File: config.mk
export PLATFORM = ihp-sg13g2
export DESIGN_NAME = fpmul_arbiter_flat
export DESIGN_NICKNAME = d
export VERILOG_FILES = /design/src/rtl/fpmul_pkg.sv /design/src/rtl/fpmul_arbiter_if.sv /design/src/rtl/fp_mul_core.sv /design/src/rtl/fpmul_arbiter.sv /design/src/flat_wrapper.sv
export SDC_FILE = /design/constraint.sdc
export NUM_CORES = 2
export LEC_CHECK = 0
export ABC_AREA = 1
export BUFFER_PORTS_ARGS = -buffer_cell sg13g2_buf_2
export CORE_ASPECT_RATIO = 1.2
export CORE_UTILIZATION = 55
export CTS_BUF_LIST = sg13g2_buf_16
export DETAILED_ROUTE_END_ITERATION = 10
export MAX_ROUTING_LAYER = Metal4
export PLACE_DENSITY = 0.82
export SLEW_MARGIN = 5
export SYNTH_ARGS = -nofsm -noshare
export SYNTH_HDL_FRONTEND = slang
export SYNTH_SLANG_ARGS = --single-unit
File: constraint.sdc
create_clock -name clk -period 11.1 [get_ports clk]
set_clock_uncertainty 0.2 [all_clocks]
set_input_delay 1.11 -clock clk [delete_from_list [all_inputs] [get_ports clk]]
set_output_delay 1.11 -clock clk [all_outputs]
set_load 0.01 [all_outputs]
File: src/rtl/fpmul_pkg.sv
// fpmul_pkg: flag bit positions, arbiter FSM states and the all-ones exponent helper.
package fpmul_pkg;
  localparam int FLG_INF  = 4;
  localparam int FLG_NAN  = 3;
  localparam int FLG_ZERO = 2;
  localparam int FLG_OVF  = 1;
  localparam int FLG_UNF  = 0;
  typedef enum logic [1:0] {IDLE, CALC, DONE} state_t;
  function automatic logic [31:0] exp_ones(input int unsigned w);
    return (32'd1 << w) - 32'd1;
  endfunction
endpackage

File: src/rtl/fpmul_arbiter_if.sv
// fpmul_arbiter_if: two request channels (valid/ready/x/y), one tagged response channel
// (valid/ready/id/result/flags) and the op_count status; slave = arbiter side, master = environment side.
interface fpmul_arbiter_if #(parameter int BITS = 32);
  logic            req0_valid, req0_ready, req1_valid, req1_ready;
  logic [BITS-1:0] req0_x, req0_y, req1_x, req1_y;
  logic            resp_valid, resp_ready, resp_id;
  logic [BITS-1:0] resp_result;
  logic [4:0]      resp_flags;
  logic [15:0]     op_count;
  modport slave (
    input  req0_valid, req0_x, req0_y, req1_valid, req1_x, req1_y, resp_ready,
    output req0_ready, req1_ready, resp_valid, resp_id, resp_result, resp_flags, op_count
  );
  modport master (
    output req0_valid, req0_x, req0_y, req1_valid, req1_x, req1_y, resp_ready,
    input  req0_ready, req1_ready, resp_valid, resp_id, resp_result, resp_flags, op_count
  );
endinterface

File: src/rtl/fp_mul_core.sv
// fp_mul_core: combinational truncating FP multiply; x_i, y_i -> result_o, flags_o {inf,nan,zero,ovf,unf}.
module fp_mul_core import fpmul_pkg::*; #(
  parameter int EXP  = 8,
  parameter int MAN  = 23,
  parameter int BITS = MAN + EXP + 1,
  parameter int BIAS = 2 ** (EXP - 1) - 1
) (
  input  logic [BITS-1:0] x_i,
  input  logic [BITS-1:0] y_i,
  output logic [BITS-1:0] result_o,
  output logic [4:0]      flags_o
);
  localparam logic [EXP-1:0]  EMAX    = EXP'(exp_ones(EXP));
  localparam logic [BITS-1:0] INF_RES = {1'b0, EMAX, {MAN{1'b0}}};
  logic xs, ys;
  logic [EXP-1:0] ex, ey, pe;
  logic [MAN-1:0] mx, my, pm;
  logic [2*MAN+1:0] prod;
  logic [EXP:0] esum;
  logic zero, nan, inf, unf, ovf;
  assign {xs, ex, mx} = x_i;
  assign {ys, ey, my} = y_i;
  assign prod = {{(MAN+1){1'b0}}, 1'b1, mx} * {{(MAN+1){1'b0}}, 1'b1, my};
  assign esum = {1'b0, ex} + {1'b0, ey};
  // Product in [2,4) is renormalised by one position, bumping the exponent.
  assign pe = ex + ey - EXP'(BIAS) + {{(EXP-1){1'b0}}, prod[2*MAN+1]};
  assign pm = prod[2*MAN+1] ? prod[2*MAN:MAN+1] : prod[2*MAN-1:MAN];
  assign zero = (x_i[BITS-2:0] == '0) | (y_i[BITS-2:0] == '0) | ({pe, pm} == '0);
  assign nan  = (ex == EMAX && mx != '0) | (ey == EMAX && my != '0) | (pe == EMAX && pm != '0);
  assign inf  = (ex == EMAX && mx == '0) | (ey == EMAX && my == '0) | (pe == EMAX && pm == '0);
  assign unf  = esum < (EXP+1)'(BIAS);
  assign ovf  = esum > (EXP+1)'(3 * BIAS);
  always_comb begin
    flags_o  = '0;
    result_o = {xs ^ ys, pe, pm};
    if (zero) begin
      flags_o[FLG_ZERO] = 1'b1;
      result_o = '0;
    end else if (nan) begin
      flags_o[FLG_NAN] = 1'b1;
      result_o = INF_RES;
    end else if (inf) begin
      flags_o[FLG_INF] = 1'b1;
      result_o = INF_RES;
    end else if (unf) begin
      flags_o[FLG_UNF] = 1'b1;
      result_o = '0;
    end else if (ovf) begin
      flags_o[FLG_OVF] = 1'b1;
      result_o = INF_RES;
    end
  end
endmodule

File: src/rtl/fpmul_arbiter.sv
// fpmul_arbiter: round-robin share of one registered fp_mul_core between two requesters.
// Ports: clk, resetn (sync, active-low), bus (fpmul_arbiter_if.slave: req0/req1 channels, response channel, op_count).
module fpmul_arbiter import fpmul_pkg::*; #(
  parameter int EXP  = 8,
  parameter int MAN  = 23,
  parameter int BITS = MAN + EXP + 1,
  parameter int BIAS = 2 ** (EXP - 1) - 1
) (
  input logic              clk,
  input logic              resetn,
  fpmul_arbiter_if.slave   bus
);
  state_t state_q, state_d;
  logic rr_q, id_q;
  logic [BITS-1:0] x_q, y_q, res_q, core_res;
  logic [4:0] flg_q, core_flg;
  logic [15:0] cnt_q;
  logic idle, g0, g1, acc, hs;
  fp_mul_core #(.EXP(EXP), .MAN(MAN), .BITS(BITS), .BIAS(BIAS)) u_core (
    .x_i(x_q), .y_i(y_q), .result_o(core_res), .flags_o(core_flg)
  );
  // rr_q names the requester that wins when both are valid.
  assign g0   = bus.req0_valid & (~bus.req1_valid | ~rr_q);
  assign g1   = bus.req1_valid & (~bus.req0_valid | rr_q);
  assign idle = state_q == IDLE;
  assign acc  = idle & (g0 | g1);
  assign hs   = (state_q == DONE) & bus.resp_ready;
  always_comb begin
    state_d = state_q;
    case (state_q)
      IDLE:    state_d = acc ? CALC : IDLE;
      CALC:    state_d = DONE;
      DONE:    state_d = hs ? IDLE : DONE;
      default: state_d = IDLE;
    endcase
  end
  always_ff @(posedge clk) begin
    if (!resetn) begin
      state_q <= IDLE;
      rr_q    <= 1'b0;
      id_q    <= 1'b0;
      x_q     <= '0;
      y_q     <= '0;
      res_q   <= '0;
      flg_q   <= '0;
      cnt_q   <= '0;
    end else begin
      state_q <= state_d;
      if (acc) begin
        x_q  <= g1 ? bus.req1_x : bus.req0_x;
        y_q  <= g1 ? bus.req1_y : bus.req0_y;
        id_q <= g1;
        rr_q <= ~g1;
      end
      if (state_q == CALC) begin
        res_q <= core_res;
        flg_q <= core_flg;
      end
      if (hs) cnt_q <= cnt_q + 16'd1;
    end
  end
  assign bus.req0_ready  = resetn & idle & g0;
  assign bus.req1_ready  = resetn & idle & g1;
  assign bus.resp_valid  = state_q == DONE;
  assign bus.resp_id     = id_q;
  assign bus.resp_result = res_q;
  assign bus.resp_flags  = flg_q;
  assign bus.op_count    = cnt_q;
endmodule

File: src/flat_wrapper.sv
// flat-port wrapper written by rule: the top's interface ports become plain ports
module fpmul_arbiter_flat import fpmul_pkg::*;
#(
  parameter int EXP  = 8,
  parameter int MAN  = 23,
  parameter int BITS = MAN + EXP + 1,
  parameter int BIAS = 2 ** (EXP - 1) - 1
)
  (clk, resetn, bus_req0_valid, bus_req0_x, bus_req0_y, bus_req1_valid, bus_req1_x, bus_req1_y, bus_resp_ready, bus_req0_ready, bus_req1_ready, bus_resp_valid, bus_resp_id, bus_resp_result, bus_resp_flags, bus_op_count);
  fpmul_arbiter_if #(.BITS(BITS)) bus_i ();
  input logic clk;
  input logic resetn;
  input wire logic [$bits(bus_i.req0_valid)-1:0] bus_req0_valid;
  input wire logic [$bits(bus_i.req0_x)-1:0] bus_req0_x;
  input wire logic [$bits(bus_i.req0_y)-1:0] bus_req0_y;
  input wire logic [$bits(bus_i.req1_valid)-1:0] bus_req1_valid;
  input wire logic [$bits(bus_i.req1_x)-1:0] bus_req1_x;
  input wire logic [$bits(bus_i.req1_y)-1:0] bus_req1_y;
  input wire logic [$bits(bus_i.resp_ready)-1:0] bus_resp_ready;
  output wire logic [$bits(bus_i.req0_ready)-1:0] bus_req0_ready;
  output wire logic [$bits(bus_i.req1_ready)-1:0] bus_req1_ready;
  output wire logic [$bits(bus_i.resp_valid)-1:0] bus_resp_valid;
  output wire logic [$bits(bus_i.resp_id)-1:0] bus_resp_id;
  output wire logic [$bits(bus_i.resp_result)-1:0] bus_resp_result;
  output wire logic [$bits(bus_i.resp_flags)-1:0] bus_resp_flags;
  output wire logic [$bits(bus_i.op_count)-1:0] bus_op_count;
  assign bus_i.req0_valid = bus_req0_valid;
  assign bus_i.req0_x = bus_req0_x;
  assign bus_i.req0_y = bus_req0_y;
  assign bus_i.req1_valid = bus_req1_valid;
  assign bus_i.req1_x = bus_req1_x;
  assign bus_i.req1_y = bus_req1_y;
  assign bus_i.resp_ready = bus_resp_ready;
  assign bus_req0_ready = bus_i.req0_ready;
  assign bus_req1_ready = bus_i.req1_ready;
  assign bus_resp_valid = bus_i.resp_valid;
  assign bus_resp_id = bus_i.resp_id;
  assign bus_resp_result = bus_i.resp_result;
  assign bus_resp_flags = bus_i.resp_flags;
  assign bus_op_count = bus_i.op_count;
  fpmul_arbiter #(.EXP(EXP), .MAN(MAN), .BITS(BITS), .BIAS(BIAS)) u_core (.clk(clk), .resetn(resetn), .bus(bus_i));
endmodule
File: ihp-sg13g2_excerpts/config.mk
# Some lines of ihp-sg13g2/config.mk
# The design's config.mk overrides what is set with ?=.
export DONT_USE_CELLS += \
sg13g2_lgcp_1 \
sg13g2_sighold \
sg13g2_slgcp_1 \
sg13g2_dfrbp_2
export IO_PLACER_V ?= Metal2
export IO_PLACER_H ?= Metal3
export MIN_ROUTING_LAYER    ?= Metal2
export MAX_ROUTING_LAYER    ?= Metal5
File: ihp-sg13g2_excerpts/tech.lef
# Some lines of ihp-sg13g2/lef/sg13g2_tech.lef
LAYER Metal1
  TYPE ROUTING ;
  DIRECTION HORIZONTAL ;
  PITCH 0.42 ;
  WIDTH 0.16 ;
END Metal1
LAYER Metal2
  TYPE ROUTING ;
  DIRECTION VERTICAL ;
  PITCH 0.48 ;
  WIDTH 0.20 ;
END Metal2
LAYER Metal3
  TYPE ROUTING ;
  DIRECTION HORIZONTAL ;
  PITCH 0.42 ;
  WIDTH 0.20 ;
END Metal3
LAYER Metal4
  TYPE ROUTING ;
  DIRECTION VERTICAL ;
  PITCH 0.48 ;
  WIDTH 0.20 ;
END Metal4
LAYER Metal5
  TYPE ROUTING ;
  DIRECTION HORIZONTAL ;
  PITCH 0.42 ;
  WIDTH 0.20 ;
END Metal5
# Some lines of ihp-sg13g2/lef/sg13g2_stdcell.lef
SITE CoreSite
  CLASS CORE ;
  SIZE 0.48 BY 3.78 ;
END CoreSite
File: ihp-sg13g2_excerpts/setRC.tcl
# Some lines of ihp-sg13g2/setRC.tcl
# Resistance in kohm and capacitance in pF, per um of wire. Final timing uses extracted values instead.
set_layer_rc -layer Metal2 -resistance 2.53519E-03 -capacitance 1.69121E-04
set_layer_rc -layer Metal3 -resistance 1.54329E-03 -capacitance 1.82832E-04
set_layer_rc -layer Metal4 -resistance 6.31424E-04 -capacitance 1.66454E-04
set_layer_rc -layer Metal5 -resistance 6.84051E-04 -capacitance 8.57431E-05
set_wire_rc -signal -resistance 2.07259E-03 -capacitance 1.73072E-04
set_wire_rc -clock -resistance 2.48603E-03 -capacitance 1.44812E-04
File: ihp-sg13g2_excerpts/cells.lib
/* An excerpt, not the whole library; the values are those that the flow read. It holds, for a
   selection of cell families, the type with the most total area after synthesis. Some cells of the
   worst setup path after synthesis are included. Delay tables are given for some arcs of that path,
   cut to the rows and columns near its slews and loads. Where several tables fit an arc's edges,
   the slowest sets its delay; tables that set no delay on this path are left out. Further tables
   are examples, with their first few index points only. Everything else is left out. */
/* ihp-sg13g2/lib/sg13g2_stdcell_typ_1p20V_25C.lib */
library (sg13g2_stdcell_typ_1p20V_25C) {
  delay_model : table_lookup;
  capacitive_load_unit (1,pf);
  leakage_power_unit : "1pW";
  time_unit : "1ns";
  voltage_unit : "1V";
  input_threshold_pct_fall : 50;
  input_threshold_pct_rise : 50;
  nom_temperature : 25;
  nom_voltage : 1.2;
  output_threshold_pct_fall : 50;
  output_threshold_pct_rise : 50;
  slew_lower_threshold_pct_fall : 20;
  slew_lower_threshold_pct_rise : 20;
  slew_upper_threshold_pct_fall : 80;
  slew_upper_threshold_pct_rise : 80;
  operating_conditions (sg13g2_stdcell_typ_1p20V_25C) {
    process : 1;
    temperature : 25;
    voltage : 1.2;
  }
  power_lut_template (POWER_7x7ds1) {
    variable_1 : input_transition_time;
    variable_2 : total_output_net_capacitance;
  }
  lu_table_template (TIMING_DELAY_7x7ds1) {
    variable_1 : input_net_transition;
    variable_2 : total_output_net_capacitance;
  }
  cell (sg13g2_buf_4) {
    area : 14.5152;
    pin (X) {
      direction : "output";
      function : "A";
      timing () {
        related_pin : "A";
        timing_sense : positive_unate;
        timing_type : combinational;
        cell_rise (TIMING_DELAY_7x7ds1) {
          index_1 ("0.0186, 0.0966, 0.174");
          index_2 ("0.001, 0.0936");
          values ( \
            "0.0708627, 0.146472", \
            "0.112562, 0.189354", \
            "0.142069, 0.221334" \
          );
        }
      }
    }
    pin (A) {
      direction : "input";
      capacitance : 0.00370215;
    }
  }
  cell (sg13g2_dfrbpq_1) {
    area : 48.9888;
    cell_leakage_power : 510.516;
    pin (Q) {
      direction : "output";
      function : "IQ";
      timing () {
        related_pin : "CLK";
        timing_sense : non_unate;
        timing_type : rising_edge;
        cell_rise (TIMING_DELAY_7x7ds1) {
          index_1 ("0.0186, 0.0966");
          index_2 ("0.001, 0.0234");
          values ( \
            "0.156312, 0.221556", \
            "0.193883, 0.259702" \
          );
        }
      }
    }
    pin (CLK) {
      direction : "input";
      capacitance : 0.00276968;
    }
    pin (D) {
      direction : "input";
      capacitance : 0.00141962;
    }
    pin (RESET_B) {
      direction : "input";
      capacitance : 0.00508666;
    }
    ff (IQ,IQN) {
      clear : "RESET_B'";
      clocked_on : "CLK";
      next_state : "D";
    }
  }
  cell (sg13g2_inv_1) {
    area : 5.4432;
    cell_leakage_power : 63.0032;
    pin (Y) {
      direction : "output";
      function : "!(A)";
      timing () {
        related_pin : "A";
        timing_sense : negative_unate;
        timing_type : combinational;
        cell_fall (TIMING_DELAY_7x7ds1) {
          index_1 ("0.0186, 0.0966");
          index_2 ("0.001, 0.0234");
          values ( \
            "0.0198838, 0.0721482", \
            "0.0396842, 0.11785" \
          );
        }
      }
    }
    pin (A) {
      direction : "input";
      capacitance : 0.00286745;
    }
  }
  cell (sg13g2_nand2_1) {
    area : 7.2576;
    cell_leakage_power : 81.2456;
    pin (Y) {
      direction : "output";
      function : "!(A*B)";
      internal_power () {
        related_pin : "B";
        rise_power (POWER_7x7ds1) {
          index_1 ("0.0186, 0.0966");
          index_2 ("0.001, 0.0234");
          values ( \
            "0.00191815, 0.00206323", \
            "0.00176814, 0.00192937" \
          );
        }
      }
    }
    pin (A) {
      direction : "input";
      capacitance : 0.00288593;
    }
    pin (B) {
      direction : "input";
      capacitance : 0.00297812;
    }
  }
  cell (sg13g2_nor2_1) {
    area : 7.2576;
    cell_leakage_power : 82.9235;
    pin (Y) {
      direction : "output";
      function : "!(A+B)";
    }
    pin (A) {
      direction : "input";
      capacitance : 0.00304068;
    }
    pin (B) {
      direction : "input";
      capacitance : 0.00291906;
    }
  }
  cell (sg13g2_nor2_2) {
    area : 10.8864;
    pin (Y) {
      direction : "output";
      function : "!(A+B)";
      timing () {
        related_pin : "B";
        timing_sense : negative_unate;
        timing_type : combinational;
        cell_rise (TIMING_DELAY_7x7ds1) {
          index_1 ("0.0186, 0.0966");
          index_2 ("0.001, 0.0234, 0.039");
          values ( \
            "0.0310609, 0.0993172, 0.144975", \
            "0.0515849, 0.133242, 0.179925" \
          );
        }
      }
    }
    pin (A) {
      direction : "input";
      capacitance : 0.00580332;
    }
    pin (B) {
      direction : "input";
      capacitance : 0.00560432;
    }
  }
  cell (sg13g2_o21ai_1) {
    area : 9.072;
    pin (Y) {
      direction : "output";
      function : "!((A1+A2)*B1)";
      timing () {
        related_pin : "A1";
        timing_sense : negative_unate;
        timing_type : combinational;
        cell_rise (TIMING_DELAY_7x7ds1) {
          index_1 ("0.0186, 0.0966");
          index_2 ("0.001, 0.0234, 0.039");
          values ( \
            "0.0668415, 0.223627, 0.330984", \
            "0.0953483, 0.256032, 0.363672" \
          );
        }
      }
    }
    pin (A1) {
      direction : "input";
      capacitance : 0.00337155;
    }
    pin (A2) {
      direction : "input";
      capacitance : 0.0033406;
    }
    pin (B1) {
      direction : "input";
      capacitance : 0.00320963;
    }
  }
  cell (sg13g2_xnor2_1) {
    area : 14.5152;
    cell_leakage_power : 194.767;
    pin (Y) {
      direction : "output";
      function : "!(A^B)";
      timing () {
        related_pin : "B";
        timing_sense : positive_unate;
        timing_type : combinational;
        when : "A";
        cell_rise (TIMING_DELAY_7x7ds1) {
          index_1 ("0.0186, 0.0966, 0.174, 0.3294");
          index_2 ("0.001, 0.0234");
          values ( \
            "0.0680719, 0.134896", \
            "0.100331, 0.168662", \
            "0.121679, 0.190904", \
            "0.151833, 0.223555" \
          );
        }
      }
      internal_power () {
        related_pin : "B";
        rise_power (POWER_7x7ds1) {
          index_1 ("0.0186, 0.0966");
          index_2 ("0.001, 0.0234, 0.039");
          values ( \
            "0.00795466, 0.0079216, 0.00774113", \
            "0.00761747, 0.00777512, 0.00773681" \
          );
        }
      }
    }
    pin (A) {
      direction : "input";
      capacitance : 0.00562179;
    }
    pin (B) {
      direction : "input";
      capacitance : 0.00508831;
    }
  }
}
**Yosys cells after proc, flatten, opt, wreduce, memory -nomap -nowiden**

Cells that the tools add are included.

- Register bits after elaboration: 121
- Bits of input ports: 133
- Output and inout port bits: 57
- Logic and storage cells: 80

- $add $sub $neg: 5
- Multiply operators: 1
- $lt $le $gt $ge: 2
- Equal/unequal tests: 5
- Mux-type cells: 22
- Bitwise operators: 21
- Reduce and logical (&&, ||, !) cells: 16

Operators by type and width:

| cell | number |
|---|---|
| two-way mux 32 bit | 7 |
| logical NOT 31 bit | 3 |
| logical NOT 23 bit | 3 |
| nonzero test 23 bit | 3 |
| multiplier 24 x 24 -> 48 bit | 1 |
| == test 8 bit, second input constant | 3 |
| two-way mux 23 bit | 1 |
| adder 16 x 1 -> 16 bit, second input constant | 1 |
| two-way mux 2 bit | 5 |
| adder 8 x 8 -> 9 bit | 1 |
| greater-than comparator 9 bit, second input constant | 1 |
| < comparator 9 x 7 -> 1 bit, second input constant | 1 |
| bitwise OR 1 bit | 9 |
| adder 8 x 1 -> 8 bit | 1 |
| adder 8 bit | 1 |
| two-way mux 1 bit | 8 |
| subtractor 8 x 7 -> 8 bit, second input constant | 1 |
| AND 1 bit | 7 |
| logical AND 1 bit | 6 |
| one-hot mux 2 bit (3 select lines) | 1 |
| NOT 1 bit | 4 |
| == test 2 x 1 -> 1 bit, second input constant | 1 |
| == test 2 bit, second input constant | 1 |
| logical NOT 2 bit | 1 |
| XOR 1 bit | 1 |

**Longest topological paths before layout**

- Depth in word-level cells: 9
- Gate-level depth with buffers: 70
- Gate-level depth less buffers: 64

**Modules after synthesis**

A second synthesis with hierarchy kept.

- Cells, all modules: 4912
- Area total of the unflattened synthesis: 52232.1 sq um

Modules (own cells, without submodules):

| module | instances | cells each | area an instance (sq um) | sequential area each (sq um) |
|---|---|---|---|---|
| fp_mul_core | 1 | 4358 | 42518.7 | 0.0 |
| fpmul_arbiter | 1 | 554 | 9713.4 | 5927.6 |

**Worst setup path before layout**

Ideal clock, no wire load.

- Kind: flip-flop to flip-flop
- Start: register u_core.x_q[13]
- End: register u_core.flg_q[0], in the netlist u_core.bus.resp_flags[0]
- Data arrival time: 4.491 ns
- Path slack: 6.284 ns
- Stages on the path, launching flop included: 50
- Buffers on the path: 8
- Period minus slack after synthesis: 4.816 ns
- Cell sequence: dfrbpq_1 buf_8 buf_4 buf_4 inv_1 o21ai_1 xnor2_1 xnor2_1 xor2_1 xor2_1 xor2_1 xor2_1 xor2_1 xor2_1 xnor2_1 xor2_1 xor2_1 xor2_1 [... 14 more ...] nand2_1 nor2_2 nand3_1 nor2_2 nand3_1 nor2_1 nand2_2 nor2_2 nand2_2 nor2b_2 nand2_2 nand2_1 nand2_2 nor2_2 buf_8 buf_16 nand3_1 a21oi_2

- Cells in the longest elaborated chain, start to end: 8
- Elaborated cells between the ends (all ways): 23
- Those cells by class: add/sub (1); mul (1); eq/ne (1); mux (4); bitwise (6); reduce/logical (10)

RTL lines:

| item | line | text |
|---|---|---|
| start: declaration | fpmul_arbiter.sv:15 | `logic [BITS-1:0] x_q, y_q, res_q, core_res;` |
| start signal: assignment | fpmul_arbiter.sv:50 | `x_q <= g1 ? bus.req1_x : bus.req0_x;` |
| multiplier 24 x 24 -> 48 bit | fp_mul_core.sv:23 | `assign prod = {{(MAN+1){1'b0}}, 1'b1, mx} * {{(MAN+1){1'b0}}, 1'b1, my};` |
| adder 8 x 1 -> 8 bit or two-way mux 23 bit (tied branches) | fp_mul_core.sv:26, fp_mul_core.sv:27 |  |
| == test 8 bit or logical NOT 23 bit (tied branches) | fp_mul_core.sv:29, fp_mul_core.sv:30 |  |
| logical AND 1 bit | fp_mul_core.sv:30 | `assign inf = (ex == EMAX && mx == '0) \| (ey == EMAX && my == '0) \| (pe == EMAX && pm == '0);` |
| bitwise OR 1 bit | fp_mul_core.sv:30 |  |
| two-way mux 2 bit | fp_mul_core.sv:42 | `end else if (inf) begin` |
| two-way mux 2 bit | fp_mul_core.sv:39 | `end else if (nan) begin` |
| two-way mux 2 bit * | fp_mul_core.sv:36 | `if (zero) begin` |
| end signal: assignment | fpmul_arbiter.sv:57 | `flg_q <= core_flg;` |
| end: declaration | fpmul_arbiter.sv:16 | `logic [4:0] flg_q, core_flg;` |

Mark *: on every way between the ends. The rest lies on a longest branch, timed or not.
A chain may end at the register's enable or synchronous reset.

**Worst setup path after layout**

- Start: register u_core.x_q[7]
- End: register u_core.res_q[3], in the netlist u_core.bus.resp_result[3]

- Cells in the longest elaborated chain, start to end: 8
- Elaborated cells between the ends (all ways): 25
- Those cells by class: add/sub (1); mul (1); eq/ne (1); mux (6); bitwise (6); reduce/logical (10)

RTL lines:

| item | line | text |
|---|---|---|
| multiplier 24 x 24 -> 48 bit | fp_mul_core.sv:23 |  |
| adder 8 x 1 -> 8 bit or two-way mux 23 bit (tied branches) | fp_mul_core.sv:26, fp_mul_core.sv:27 |  |
| == test 8 bit or logical NOT 23 bit (tied branches) | fp_mul_core.sv:29, fp_mul_core.sv:30 |  |
| logical AND 1 bit | fp_mul_core.sv:30 |  |
| bitwise OR 1 bit | fp_mul_core.sv:30 |  |
| two-way mux 32 bit | fp_mul_core.sv:42 |  |
| two-way mux 32 bit | fp_mul_core.sv:39 |  |
| two-way mux 32 bit * | fp_mul_core.sv:36 |  |
| end signal: assignment | fpmul_arbiter.sv:56 | `res_q <= core_res;` |
| end: declaration | fpmul_arbiter.sv:15 |  |

Marked as above.

**The excerpt's cells in the synthesized netlist**

Instances and area:

| cell type | number | total area (sq um) |
|---|---|---|
| nand2_1 | 1385 | 10051.8 |
| xnor2_1 | 479 | 6952.8 |
| dfrbpq_1 | 121 | 5927.6 |
| inv_1 | 669 | 3641.5 |
| nor2_1 | 463 | 3360.3 |
| o21ai_1 | 145 | 1315.4 |
| buf_4 | 31 | 450.0 |
| nor2_2 | 13 | 141.5 |
| other types (27) | 2096 | 23261.4 |
| total | 5402 | 55102.3 |

**Slew, load and delay along the worst setup path after synthesis**

Ideal clock, no wire load.

- Kind: flip-flop to flip-flop
- Launch clock arrival: 0.0000 ns

Arc by arc:

| cell type | timing arc | edge in and out | slew at the input (ns) | output load (pF) | cell delay (ns) |
|---|---|---|---|---|---|
| dfrbpq_1 | CLK -> Q | rise -> rise | 0.0000 | 0.0087 | 0.1698 |
| buf_8 | A -> X | rise -> rise | 0.0467 | 0.0273 | 0.0798 |
| buf_4 | A -> X | rise -> rise | 0.0283 | 0.0302 | 0.0999 |
| buf_4 | A -> X | rise -> rise | 0.0472 | 0.0297 | 0.1097 |
| inv_1 | A -> Y | rise -> fall | 0.0473 | 0.0061 | 0.0414 |
| o21ai_1 | A1 -> Y | fall -> rise | 0.0306 | 0.0051 | 0.1001 |
| xnor2_1 | B -> Y | rise -> rise | 0.0904 | 0.0074 | 0.1173 |
| xnor2_1 | B -> Y | rise -> rise | 0.1001 | 0.0079 | 0.1224 |
| xor2_1 | B -> X | rise -> rise | 0.1054 | 0.0084 | 0.1518 |
| xor2_1 | A -> X | rise -> rise | 0.1023 | 0.0079 | 0.1517 |
| xor2_1 | B -> X | rise -> rise | 0.0978 | 0.0084 | 0.1497 |
| xor2_1 | A -> X | rise -> rise | 0.1024 | 0.0079 | 0.1517 |
| [... 26 more ...] | n/a | n/a | n/a | n/a | n/a |
| nand2_2 | A -> Y | rise -> fall | 0.0709 | 0.0055 | 0.0529 |
| nor2_2 | B -> Y | fall -> rise | 0.0384 | 0.0086 | 0.0606 |
| nand2_2 | A -> Y | rise -> fall | 0.0564 | 0.0055 | 0.0488 |
| nor2b_2 | A -> Y | fall -> rise | 0.0360 | 0.0057 | 0.0496 |
| nand2_2 | A -> Y | rise -> fall | 0.0446 | 0.0118 | 0.0600 |
| nand2_1 | B -> Y | fall -> rise | 0.0511 | 0.0057 | 0.0521 |
| nand2_2 | A -> Y | rise -> fall | 0.0425 | 0.0088 | 0.0523 |
| nor2_2 | A -> Y | fall -> rise | 0.0460 | 0.0087 | 0.0715 |
| buf_8 | A -> X | rise -> rise | 0.0582 | 0.0522 | 0.0952 |
| buf_16 | A -> X | rise -> rise | 0.0406 | 0.0292 | 0.0722 |
| nand3_1 | A -> Y | rise -> fall | 0.0223 | 0.0059 | 0.0749 |
| a21oi_2 | A1 -> Y | fall -> rise | 0.0868 | 0.0014 | 0.0655 |

- Data arrival time: 4.4911 ns
- Required time: 10.7752 ns
- Path slack: 6.2841 ns

==> reports/summary.txt <==
global-route wire length before repair = 198000 microns
number of max-fanout violations in the final report = 1
IR drop worst, VDD = 3580 uV
final setup violating endpoints = 0
Final Instance Area = 57700 sq um
area of the multi-input gates = 41500 sq um
count of cells along the worst register-to-register path = 57
most frequent cells in the layout = 1385 x nand2_1, 676 x inv_1, 479 x xnor2_1
Int Pwr = 1.80 mW
Metal4 wire length = 13300 microns
DP Wirelength = 106000 microns
maximum number of pins on one net before global-route repair = 17
status = finished with violations
CTS hold repair buffers = 0
tap cells = 0
clock-pin transition on the worst setup and hold timing paths = 0.02 ns
Crit Path Category = reg -> reg
crit-path leading delay family = simple AND/OR/NAND/NOR gates
sum of buffers and inverters on the critical path = 9
# resized after CTS = 0
placement row count = 91
capturing element type of the critical path = flop
data arrival time of the worst path = 7.00 ns
global route overflow = 0
overall die width = 324 microns
clock share of power = 30.2%
number of buffers added for setup after CTS = 0
failing checks = fanout limit
post-synthesis cell area = 55100 sq um
setup repair after global routing missed its margin = false
initial core utilization = 55.5%
WL Metal2 = 64300 microns
critical-path maximum fanout = 8
wire length per cell = 22.1 microns
maximum clock frequency = 142 MHz
Register-to-Register Setup Slack = 4.06 ns
number of failing hold endpoints at the final stage = 0
flops & latches, synth = 121
pwr dens = 50.5 nW/um^2
Max Cap Violations = 0
TritonCTS buffer count = 49
endpoint of the worst-slack reg-to-reg timing path = u_core.bus.resp_result[3]
per-instance average area after synthesis = 10.2 sq um
clock period minus worst slack = 7.04 ns
insertion delay of the later-clocked pin in the worst-skew pair = 0.29 ns
Crit. Startpoint = u_core.x_q[7]
share of the yosys chip area belonging to registers = 10.8%
Residual DRC = 0
H-tree level count = 5
class of the most critical hold timing path = reg -> reg
footprint of the flip-flops and latches = 5930 sq um
number of vias per cell after detailed routing = 5.89
length of routed Metal3 wiring = 49200 microns
diode count = 0
die height = 382 microns
Clock Sink Count = 121
fraction of final layout cells sized beyond drive strength 1 = 7.20%
final cycle utilization of the critical path = 63.4%
library cell appearing most often on the critical path = nand2_2
CP startpoint kind = flop
number of detailed-route iterations in the first pass = 6
Leak Pwr = 2850 nW
largest buffer count on any clock path = 3
share of total power consumed by net switching = 38.1%
via count = 33775
Netlist cell types = 35
fillers = 5781
Tot GR Track Use = 18.0%
fraction of power consumed by sequential logic = 22.8%
power share of the combinational group = 47.0%
final slew viol count = 0
number of antenna-violating nets in the routed design = 0
buffer type at the clock tree root = buf_16
P_sw = 1.11 mW
slew at the pin closest to its max-slew limit = 0.460 ns
area inside the core boundary = 99200 sq um
commonest non-fill, non-tap cell in the layout = nand2_1
via count of the first global-routing pass = 31215
Hold Path Depth = 2
TritonCTS clock tree = built
Boundary Pins = 190
relative slew slack = 81.7%
area of the die = 124000 sq um
required time of the worst setup path = 11.06 ns
slowest cell on the critical path = buf_1
uppermost routed layer = Metal4
source of the worst register-to-register timing path = u_core.x_q[7]
Synth Instances = 5402
largest stage delay on the critical path = 0.28 ns
antenna violations before repair = 0
yosys synthesis warning count = 1
timing endpoint of the critical path = u_core.bus.resp_result[3]
stages on the worst setup path = 57
Area growth, synth to finish = 4.69%
final net count = 5861
Port Buffer Count = 189
initial drt markers = 2478
last weighted congestion value of the routability-driven placer = 0.710
dominant synthesized flop cell = dfrbpq_1
final WL = 127000 microns
total negative slack = 0 ns
placed instance area = 55400 sq um
worst min path at each step:
stage,start,end,slack [ns]
3_3_place_gp,u_core.bus.resp_result[30],u_core.bus.resp_result[30],0.09
2_1_floorplan,u_core.rr_q,u_core.rr_q,0.1
3_5_place_dp,u_core.bus.op_count[0],u_core.bus.op_count[0],0.1
5_1_grt,u_core.bus.resp_result[19],u_core.bus.resp_result[19],0.12
6_report,u_core.bus.resp_result[30],u_core.bus.resp_result[30],0.10
4_1_cts,u_core.bus.resp_result[30],u_core.bus.resp_result[30],0.11
state kept, by name, indices dropped and copies added, names as in the netlist:
name and count:
u_core.bus.op_count 16, u_core.bus.resp_result 32, u_core.bus.resp_id 1, u_core.rr_q 1, u_core.state_q 2, u_core.bus.resp_flags 5
u_core.x_q 32, u_core.y_q 32
kinds of logic after synthesis:
group                     share of synthesized area [%]
xor gates and xnor gates                           21.4
AOI/OAI and AO/OA                                  12.5
other                                            0.0132
DFF                                                10.8
buffers and inverters                              13.9
and+or+nand+nor                                    41.6
cell usage after synthesis (9+ instances only):
cell / number / area (sq um)
a21o_1: 61 / 775
a21oi_1: 313 / 2840
a21oi_2: 28 / 406
a221oi_1: 49 / 711
a22oi_1: 75 / 814
and2_1: 97 / 880
buf_1: 76 / 552
buf_16: 16 / 726
buf_2: 66 / 599
buf_4: 31 / 450
buf_8: 65 / 1530
dfrbpq_1: 121 / 5930
inv_1: 669 / 3640
inv_2: 16 / 116
nand2_1: 1385 / 10100
nand2_2: 109 / 1190
nand2b_1: 125 / 1130
nand3_1: 456 / 4140
nand3b_1: 9 / 114
nand4_1: 10 / 109
nor2_1: 463 / 3360
nor2_2: 13 / 142
nor2b_1: 124 / 1120
nor3_1: 34 / 308
nor4_1: 12 / 131
o21ai_1: 145 / 1320
or2_1: 12 / 109
xnor2_1: 479 / 6950
xor2_1: 332 / 4820
worst min-delay path, delay by kind of cell (launching register included):
kind	cells	cell delay, ns
compound gates	1	0.05
flops	1	0.17
simple gates	1	0.04
power by group through the flow:
stage / Sequential (mW) / Combinational [mW] / Clock (mW)
after floorplan: 0.645 / 1.13 / 0
after global routing: 0.667 / 1.51 / 0.905
after CTS: 0.664 / 1.35 / 0.878
final: 0.664 / 1.37 / 0.880
after detailed placement: 0.667 / 1.34 / 0
after global placement: 0.666 / 1.31 / 0
final cells by class:
cell class / count / share of cell area (%)
clock buffer: 49 / 3.85
timing repair buffer: 409 / 5.74
multi-input combinational: 4339 / 72.0
clock inverter: 7 / 0.0660
sequential: 121 / 10.3
tie: 121 / 1.52
inverter: 687 / 6.55
stage by stage:
stage | util (%) | instances | power (mW) | worst slack (ns) | hold slack, ns
after global placement | 55.9 | 5677 | 1.98 | 4.61 | 0.0948
after CTS | 58.1 | 5733 | 2.89 | 4.21 | 0.110
after detailed placement | 55.9 | 5677 | 2.01 | 4.30 | 0.0959
after floorplan | - | 5522 | 1.78 | 6.28 | 0.0959
after global routing | 58.1 | 5733 | 3.08 | 3.46 | 0.122
final | 58.1 | 5733 | 2.91 | 4.06 | 0.104
routing by layer:
metal | track usage [%] | vias up
Metal5 | - | -
Metal4 | 1.37 | 0
Metal3 | 18.7 | 1696
Metal2 | 33.7 | 14649
Metal1 | - | 17430
Note: power is estimated with default switching activity, not from simulation.
